File: config.mk
export PLATFORM = asap7
export DESIGN_NAME = rram_train_sequencer
export DESIGN_NICKNAME = d
export VERILOG_FILES = /design/src/rtl/rram_seq_pkg.sv /design/src/rtl/rram_phase_timer.sv /design/src/rtl/rram_train_sequencer.sv
export SDC_FILE = /design/constraint.sdc
export NUM_CORES = 1
export LEC_CHECK = 0
export ABC_CLOCK_PERIOD_IN_PS = 610
export BUFFER_PORTS_ARGS = -buffer_cell BUFx2_ASAP7_75t_R
export CORE_AREA = 1 1 12.4 12.6
export CORNER = BC
export DETAILED_ROUTE_END_ITERATION = 8
export DIE_AREA = 0 0 13.4 13.6
export MAX_ROUTING_LAYER = M5
export PLACE_DENSITY_LB_ADDON = 0.1
export SETUP_SLACK_MARGIN = 2.0
export SYNTH_ARGS = -nofsm -noshare
export SYNTH_HDL_FRONTEND = slang
export SYNTH_SLANG_ARGS = --single-unit
File: constraint.sdc
# times in ps, capacitances in fF
create_clock -name clk -period 610 [get_ports clk]
set_input_delay 30.5 -clock clk [delete_from_list [all_inputs] [get_ports clk]]
set_output_delay 30.5 -clock clk [all_outputs]
set_load 1 [all_outputs]
File: src/rtl/rram_seq_pkg.sv
// rram_seq_pkg: state encoding, layer bit masks and timer width for the RRAM training sequencer.
package rram_seq_pkg;
  typedef enum logic [3:0] {
    IDLE, INIT, WAIT_IN, FWD_L1, FWD_L2, FWD_L3, ERR, BACK, UPD_L3, UPD_L2, UPD_L1, DONE
  } state_t;
  localparam logic [5:0] L1_M = 6'b110000;
  localparam logic [5:0] L2_M = 6'b001100;
  localparam logic [5:0] L3_M = 6'b000010;
  localparam int TW = 16;
endpackage

File: src/rtl/rram_phase_timer.sv
// rram_phase_timer: loadable down-counter; expired is high once the loaded count has run out.
module rram_phase_timer
  import rram_seq_pkg::*;
(
  input  logic          clk,
  input  logic          rst_n,
  input  logic          load,
  input  logic [TW-1:0] val,
  output logic          expired
);
  logic [TW-1:0] cnt;
  always_ff @(posedge clk)
    if (!rst_n) cnt <= '0;
    else if (load) cnt <= val;
    else if (cnt != '0) cnt <= cnt - 1'b1;
  assign expired = cnt == '0;
endmodule

File: src/rtl/rram_train_sequencer.sv
// rram_train_sequencer: drives RRAM crossbar controls through forward/error/backward/update phases per sample.
// Optional RRAM_SEQ_INFER_EN adds infer_mode: a sample latched with it set skips ERR/BACK/UPD.
module rram_train_sequencer
  import rram_seq_pkg::*;
#(
  parameter int SETTLE_CYC = 4,
  parameter int PULSE_CYC  = 2,
  parameter int INIT_CYC   = 3,
  parameter int N_SAMPLES  = 4,
  parameter int N_EPOCHS   = 16,
  localparam int SW = N_SAMPLES > 1 ? $clog2(N_SAMPLES) : 1,
  localparam int EW = N_EPOCHS > 1 ? $clog2(N_EPOCHS) : 1
) (
  input  logic          clk,
  input  logic          rst_n,
  input  logic          start,
  input  logic          abort,
  input  logic          in_valid,
  output logic          in_ready,
  input  logic [1:0]    in_x,
  input  logic          in_label,
`ifdef RRAM_SEQ_INFER_EN
  input  logic          infer_mode,
`endif
  output logic [5:0]    Dwl,
  output logic [5:0]    Dsl,
  output logic [5:0]    Dbl,
  output logic          Dset,
  output logic          Dback,
  output logic          Dlabel,
  output logic [3:0]    phase,
  output logic [SW-1:0] sample_cnt,
  output logic [EW-1:0] epoch_cnt,
  output logic          busy,
  output logic          done
);
  state_t st, ns;
  logic [1:0] x_lat, nx;
  logic lab_lat, inf_lat, inf_in, hs, exp_t, last_s, last_e, fin, adv;
  logic [TW-1:0] len;
  logic [5:0] wl_n, sl_n, bl_n;
`ifdef RRAM_SEQ_INFER_EN
  assign inf_in = infer_mode;
`else
  assign inf_in = 1'b0;
`endif
  assign in_ready = st == WAIT_IN;
  assign phase = st;
  assign hs = in_ready && in_valid;
  assign nx = hs ? in_x : x_lat;
  assign last_s = sample_cnt == SW'(N_SAMPLES - 1);
  assign last_e = epoch_cnt == EW'(N_EPOCHS - 1);
  assign fin = last_s && last_e;
  assign adv = exp_t && (st == UPD_L1 || (st == FWD_L3 && inf_lat));
  rram_phase_timer u_timer (
    .clk(clk),
    .rst_n(rst_n),
    .load(ns != st),
    .val(len),
    .expired(exp_t)
  );
  always_comb begin
    ns = st;
    case (st)
      IDLE:    ns = start ? INIT : IDLE;
      INIT:    ns = exp_t ? WAIT_IN : INIT;
      WAIT_IN: ns = in_valid ? FWD_L1 : WAIT_IN;
      FWD_L1:  ns = exp_t ? FWD_L2 : FWD_L1;
      FWD_L2:  ns = exp_t ? FWD_L3 : FWD_L2;
      FWD_L3:  ns = !exp_t ? FWD_L3 : !inf_lat ? ERR : fin ? DONE : WAIT_IN;
      ERR:     ns = exp_t ? BACK : ERR;
      BACK:    ns = exp_t ? UPD_L3 : BACK;
      UPD_L3:  ns = exp_t ? UPD_L2 : UPD_L3;
      UPD_L2:  ns = exp_t ? UPD_L1 : UPD_L2;
      UPD_L1:  ns = !exp_t ? UPD_L1 : fin ? DONE : WAIT_IN;
      default: ns = IDLE;
    endcase
    if (abort) ns = IDLE;
  end
  always_comb begin
    len = ns == INIT ? TW'(INIT_CYC - 1)
        : ns inside {FWD_L1, FWD_L2, FWD_L3, ERR, BACK} ? TW'(SETTLE_CYC - 1)
        : ns inside {UPD_L3, UPD_L2, UPD_L1} ? TW'(PULSE_CYC - 1) : '0;
    wl_n = ns == FWD_L1 ? {nx, 4'b0000} : ns == FWD_L2 ? L2_M : ns == FWD_L3 ? L3_M : '0;
    sl_n = ns == FWD_L1 ? L1_M : ns == FWD_L2 ? L2_M : ns == FWD_L3 ? L3_M : '0;
    bl_n = ns == UPD_L1 ? L1_M : ns == UPD_L2 ? L2_M : ns == UPD_L3 ? L3_M : '0;
  end
  always_ff @(posedge clk)
    if (!rst_n) begin
      st         <= IDLE;
      x_lat      <= '0;
      lab_lat    <= 1'b0;
      inf_lat    <= 1'b0;
      sample_cnt <= '0;
      epoch_cnt  <= '0;
      Dwl        <= '0;
      Dsl        <= '0;
      Dbl        <= '0;
      Dset       <= 1'b0;
      Dback      <= 1'b0;
      Dlabel     <= 1'b0;
      busy       <= 1'b0;
      done       <= 1'b0;
    end else begin
      st <= ns;
      if (hs) begin
        x_lat   <= in_x;
        lab_lat <= in_label;
        inf_lat <= inf_in;
      end
      if (abort || st == DONE) begin
        sample_cnt <= '0;
        epoch_cnt  <= '0;
      end else if (adv) begin
        sample_cnt <= last_s ? '0 : sample_cnt + 1'b1;
        if (last_s) epoch_cnt <= last_e ? '0 : epoch_cnt + 1'b1;
      end
      Dwl    <= wl_n;
      Dsl    <= sl_n;
      Dbl    <= bl_n;
      Dset   <= ns == INIT;
      Dback  <= ns inside {BACK, UPD_L3, UPD_L2, UPD_L1};
      Dlabel <= lab_lat && (ns inside {ERR, BACK, UPD_L3, UPD_L2, UPD_L1});
      busy   <= ns != IDLE;
      done   <= ns == DONE;
    end
endmodule

==> impl_metrics.ini, run 1 <==
[run_status]
status = completed

[floorplan]
num_rows = 42
fp.dieArea_um2 = 182
start_util = 0.248
ios = 42
coreArea_um2 = 129
die_y_um = 13.6
fp.dieW_um = 13.4

[pwr]
p_sw_frac = 0.352
irDropWorstVdd_mv = 2.19
p_comb_frac = 0.467
p_per_area_mw_per_mm2 = 11200
pwr-share-seq = 0.360
p_int_uw = 264
leakagePower_uw = 0.0232
p_switching_uw = 143
power.share.clock = 0.174

[clock_tree]
cts_setup_buffers = 0
htreeDepth = 2
cts_hold_buffers = 0
cts_tree = built
numCtsBuffers = 5
root_buffer = BUFx4
clock_latency_ps = 42
cts.sinks = 42
ctsResizeCount = 0
path_clk_slew_ps = 19
clockBufferDepth = 2

[timing]
drv_slew = 0
rsz0062_at_grt = no
tns_ps = 0
finalSetupViolations = 0
min_period_over_period = 0.437
fmax_mhz = 3750
period_minus_slack_ps = 267
worstMarginPinSlew_ps = 76.2
hold_viol = 0
maxSlewHeadroom = 0.762
clock_skew_ps = 2.15

[logic_synthesis]
syn_area_per_cell_um2 = 0.130
dominantRegCellSynth = DFFHQNx1
ys_seq_area_frac = 0.385
syn_area_um2 = 31.8
ys_types = 35
yosys-top-cells-area = DFFHQNx1, AND3x1, XNOR2x2
synth_top_cell_area_share = 0.385
netlist_top_cells_count = DFFHQNx1, INVx1, AND3x1, AND2x2, BUFx2
yosys_warnings = 1
ys_ff_latch = 42
synth_most_common_cell = DFFHQNx1
async_reset_ff_frac = 0
yosys.area.top_type = DFFHQNx1
synthCells = 245

[detailed_routing]
num_vias = 2029
routedWlPerCell_um = 1.71
via_per_inst = 5.68
drtIter0Drc = 30
ant_nets = 0
m4WireLength_um = 35
remaining_drc_errors = 0
wl_m3_um = 257
wl_um = 610
dr.pass1.iters = 3
m2_length_um = 291

[hold_path]
min_from = in_label
hold_depth = 2
hold_end = lab_lat
hp-class = in -> reg

[layout]
area_delta_synth_final_pct = 14.1
final_cell_area_um2 = 36.3
regArea_um2 = 12.2
final_nets = 280
nFillCells = 596
multi_input_area_um2 = 16.4
diodes = 0
drive_above_1_share = 0.418

[setup_path]
required_ps = 651
path_cells = AND4x2, AND4x1, OAI21x1, AND5x1, OR3x2, AND3x2, AND2x2
crit_path_end_kind = flop
critPathLaunchType = flop
worstPathBufferInverterCount = 0
r2r-start = u_timer.cnt[12]
crit_fanout = 14
slowest_stage = DFFHQNx1
r2r_slack_ps = 343
arrival_ps = 308
path_class = reg -> reg
reg2reg_to = u_timer.cnt[6]
critical_path.max_stage_delay_ps = 54
critical-path-top-delay-family = simple AND/OR/NAND/NOR gates
rr_worst_depth = 7

[job]
max-cap-violations = 0

[global_route]
grt_max_degree = 15
grt_pass1_vias = 2040
grt_use_total = 0.0565
top_usage_layer = M2
m3_usage = 0.0774
gr-total-overflow = 0
grt_pass1_wl_um = 990
m4_usage = 0.0165
grtUsagem2 = 0.104

[placed_design]
placed_area_um2 = 35.4
hpwl_um = 477
place_congestion = 0.540
io_buffers = 38
[cells by family after synthesis]
logic type,Yosys count,share of synthesized area
AO/OA/AOI/OAI,47,0.174
XOR/XNOR,10,0.0504
buffers and inverters,50,0.0989
flip-flops,42,0.385
other,1,0.00137
AND/OR/NAND/NOR,95,0.291
[layer usage]
layer,share of wire,vias to the layer above
M7,0,-
M6,0,0
M5,0.039,0
M4,0.057,25
M3,0.42,74
M2,0.48,1058
M1,-,872
[cell usage in the layout, fill, tap and decap left out, types with 2 or more instances in the layout]
cell type / n
INVx1: 26
NAND3x1: 4
OR2x2: 2
TIELOx1: 3
OR4x1: 4
OR3x1: 5
AND4x1: 5
NAND2x1: 8
DFFHQNx1: 42
AND2x2: 18
AND3x1: 23
OA211x2: 6
AO31x2: 2
OAI21x1: 5
AND5x1: 4
OR3x2: 2
XNOR2x2: 10
BUFx4: 5
INVx2: 3
BUFx2: 39
AO21x1: 9
NOR2x1: 9
AND4x2: 6
AND2x4: 2
AOI21x1: 10
OA21x2: 12
[power groups by stage]
stage | Combinational (µW) | Clock, µW | Sequential [µW]
after floorplan | 186 | 0 | 148
after global placement | 192 | 0 | 151
after detailed placement | 191 | 0 | 151
after CTS | 192 | 73.5 | 147
after global routing | 200 | 76.2 | 148
final | 190 | 70.6 | 146
[through the flow]
step	instances	total power [µW]	util	setup WS, ps	hold slack, ps
detailed placement	349	342	0.275	340	35.9
floorplan	247	334	-	369	34.4
CTS	357	412	0.283	342	5.21
global route	357	424	0.283	329	3.51
global placement	349	343	0.275	338	36.3
finish	357	407	0.283	343	5.63
[registers in the layout (all words and copies together), names as in the netlist, 2 cells and up]
name,cells
phase,4
x_lat,2
sample_cnt,2
epoch_cnt,4
Dsl,3
u_timer.cnt,16
Dwl,2
Dbl,3
[worst max-delay path by stage]
stage	start	to	slack [ps]	cells past startpoint
global route	u_timer.cnt[12]	u_timer.cnt[9]	329	7
floorplan	u_timer.cnt[12]	u_timer.cnt[0]	369	8
finish	u_timer.cnt[12]	u_timer.cnt[6]	343	7
CTS	u_timer.cnt[12]	u_timer.cnt[6]	342	7
global placement	u_timer.cnt[12]	u_timer.cnt[0]	338	7
detailed placement	u_timer.cnt[12]	u_timer.cnt[6]	340	7
[area by class of cell]
class	instances	share of cell area
multi-input combinational	152	0.451
sequential	42	0.337
timing repair buffer	38	0.0762
tap	84	0.0674
inverter	30	0.0389
clock buffer	8	0.0257
tie	3	0.00361
No activity file was read; power rests on OpenSTA's default activity.
==> run 2, diff against run 1 <==
--- a/config.mk
+++ b/config.mk
@@ -5,12 +5,13 @@
 export SDC_FILE = /design/constraint.sdc
 export NUM_CORES = 1
 export LEC_CHECK = 0
-export ABC_CLOCK_PERIOD_IN_PS = 610
+export ABC_AREA = 1
+export ABC_CLOCK_PERIOD_IN_PS = 220
 export BUFFER_PORTS_ARGS = -buffer_cell BUFx2_ASAP7_75t_R
-export CORE_AREA = 1 1 12.4 12.6
+export CORE_AREA = 1 1 13.2 13.4
 export CORNER = BC
 export DETAILED_ROUTE_END_ITERATION = 8
-export DIE_AREA = 0 0 13.4 13.6
+export DIE_AREA = 0 0 14.2 14.4
 export MAX_ROUTING_LAYER = M5
 export PLACE_DENSITY_LB_ADDON = 0.1
 export SETUP_SLACK_MARGIN = 2.0
==> constraint.sdc (replaced) <==
# times in ps, capacitances in fF
create_clock -name clk -period 220 [get_ports clk]
set_input_delay 11 -clock clk [delete_from_list [all_inputs] [get_ports clk]]
set_output_delay 11 -clock clk [all_outputs]
set_load 1 [all_outputs]
==> run 2 against run 1 <==
Against the previous run: the run now ends with negative setup slack unresolved; routed wire length up 30%; maximum frequency grew 8.8%; global-route usage rose by 0.82 points; design area is 42% higher; synthesized cell count increased by 22%; setup slack lost 370 ps; die area grew 12%; sequential share of layout area decreased by 9.9 points; utilization is 6.6 points higher; critical path depth is 6 higher; largest cell class unchanged; largest power group unchanged; highest routed layer unchanged.
==> impl_metrics.ini, run 2 <==
[setup_path]
critPathLaunchType = flop
arrival_ps = 289
reg2reg_to = u_timer.cnt[2]
required_ps = 264
r2r_slack_ps = -25
r2r-start = u_timer.cnt[10]
crit_path_end_kind = flop
rr_worst_depth = 13
crit_fanout = 3
path_class = reg -> reg

[logic_synthesis]
yosys_warnings = 1
netlist_top_cells_count = DFFHQNx1, INVx1, NAND2x1, NOR2x1, AND3x1
syn_area_per_cell_um2 = 0.121
dominantRegCellSynth = DFFHQNx1
synth_top_cell_area_share = 0.339
async_reset_ff_frac = 0
syn_area_um2 = 36.1
yosys.area.top_type = DFFHQNx1
ys_types = 29
yosys-top-cells-area = DFFHQNx1, NAND2x1, NOR2x1
ys_ff_latch = 42
ys_seq_area_frac = 0.339
synthCells = 298

[detailed_routing]
remaining_drc_errors = 0
drtIter0Drc = 29
m4WireLength_um = 50
wl_um = 790
dr.pass1.iters = 2
routedWlPerCell_um = 1.53
via_per_inst = 5.05
wl_m3_um = 387
m2_length_um = 335
num_vias = 2609
ant_nets = 0

[global_route]
grt_max_degree = 14
grt_pass1_vias = 2656
grt_use_total = 0.0647
grt_pass1_wl_um = 1260
gr-total-overflow = 0

[layout]
finish.utilization = 0.349
final_cell_area_um2 = 51.5
regMostFlops = u_timer.cnt
final_nets = 434
diodes = 0
final_cells = 517
drive_above_1_share = 0.508
largest_reg_flops = 16
area_delta_synth_final_pct = 42.5
final_common_cell = BUFx3
layout_common_cells = BUFx3, BUFx2, INVx1

[pwr]
leakagePower_uw = 0.0379
power_uw = 2070
irDropWorstVdd_mv = 9.43
p_per_area_mw_per_mm2 = 40200

[clock_tree]
htreeDepth = 2
clockBufferDepth = 2
cts.sinks = 42
numCtsBuffers = 5
root_buffer = BUFx4
cts_tree = built
path_clk_slew_ps = 20
clock_latency_ps = 44

[floorplan]
start_util = 0.245
ios = 42
die_y_um = 14.4
coreArea_um2 = 148
fp.dieW_um = 14.2
fp.dieArea_um2 = 204
num_rows = 45

[timing]
clock_skew_ps = 2.61
rsz0062_at_grt = yes
finalSetupViolations = 23
finalWorstSetupSlack_ps = -25.2
min_period_over_period = 1.11
period_minus_slack_ps = 245
maxSlewHeadroom = 0.854
fmax_mhz = 4080
worstMarginPinSlew_ps = 46.6
hold_viol = 0
drv_slew = 0

[hold_path]
min_from = abort
hp-class = in -> reg
hold_depth = 3
hold_end = Dbl[2]

[placed_design]
hpwl_um = 642
io_buffers = 38
place_congestion = 0.552
place_ws_ps = -35.0
placed_area_um2 = 46.7
dpl.cell_count = 484

[run_status]
violations = negative setup slack
status = finished with violations

[job]
max-cap-violations = 0
[run 2: cell count changes in the layout (fill, tap and decap cells not counted), moves of 8 or more]
cell	before	now
NAND2x1	8	35
XNOR2x2	10	1
BUFx3	0	82
BUFx6f	0	8
XOR2x2	0	9
INVx1	26	42
NAND2x2	1	10
NOR2x1	9	31
NOR2x2	0	17
[run 2: power by group]
| part | leakage, µW | internal [µW] | total, µW | switching [µW] |
|---|---|---|---|---|
| sequential | 0.00694 | 384 | 427 | 43.1 |
| clock | 0.00115 | 156 | 262 | 106 |
| combinational | 0.0298 | 687 | 1380 | 690 |
| total | 0.0379 | 1230 | 2070 | 839 |
[run 2: stage by stage]
stage          hold WS (ps)  setup TNS (ps)
5_1_grt                5.07            -685
6_report               3.81            -414
4_1_cts                3.84            -477
3_5_place_dp           29.3            -627
2_1_floorplan          14.9            -778
3_3_place_gp           29.3            -594
[run 2: how the worst max path moves through the flow]
| stage | startpoint | end | slack [ps] | depth (start not counted) |
|---|---|---|---|---|
| after floorplan | u_timer.cnt[9] | u_timer.cnt[10] | -51 | 13 |
| after global placement | u_timer.cnt[14] | u_timer.cnt[8] | -34 | 13 |
| after detailed placement | u_timer.cnt[0] | u_timer.cnt[8] | -35 | 13 |
| after CTS | u_timer.cnt[1] | u_timer.cnt[8] | -28 | 13 |
| after global routing | u_timer.cnt[10] | u_timer.cnt[2] | -36 | 13 |
| final | u_timer.cnt[10] | u_timer.cnt[2] | -25 | 13 |
[run 2: final cells by class]
class | count | area, µm²
Tap cell | 90 | 2.62
Multi-Input combinational cell | 191 | 21.3
Inverter | 47 | 2.14
Sequential cell | 42 | 12.3
Fill cell | 761 | 96.2
Clock buffer | 8 | 1.30
Tie cell | 3 | 0.131
Timing Repair Buffer | 136 | 11.7
[run 2: critical path: stages (launching register included)]
cell      delay (ps)
DFFHQNx1          47
NAND2x1           18
NOR2x1            15
NAND2x2           18
OAI21x1           12
NAND2x1           13
OAI21x1           12
XOR2x2            30
NOR2x2            11
NAND2x2           11
NOR2x2            11
NAND2x2           13
BUFx3             20
NOR2x1            10
[run 2: metal layers]
| metal | up-vias | track usage | share of wire |
|---|---|---|---|
| M5 | 0 | 0.0154 | 0.020 |
| M2 | 1361 | 0.108 | 0.42 |
| M3 | 68 | 0.101 | 0.49 |
| M7 | - | - | 0 |
| M6 | 0 | - | 0 |
| M1 | 1160 | - | - |
| M4 | 20 | 0.0176 | 0.063 |
[run 2: logic make-up after synthesis]
group,count (synthesis),synth area share
other,1,0.00121
AO/OA/AOI/OAI,39,0.125
XOR/XNOR,11,0.0493
AND/OR/NAND/NOR,141,0.386
flip-flops,42,0.339
buffers and inverters,64,0.100
[run 2: repair_timing]
item / in CTS / in global routing
endpoints found under the hold margin: 9 / 0
setup buffers: 8 / 11
pin swaps: 12 / 30
endpoints found under the setup margin: 26 / 29
resized for setup: 11 / 12
hold buffers: 8 / 0
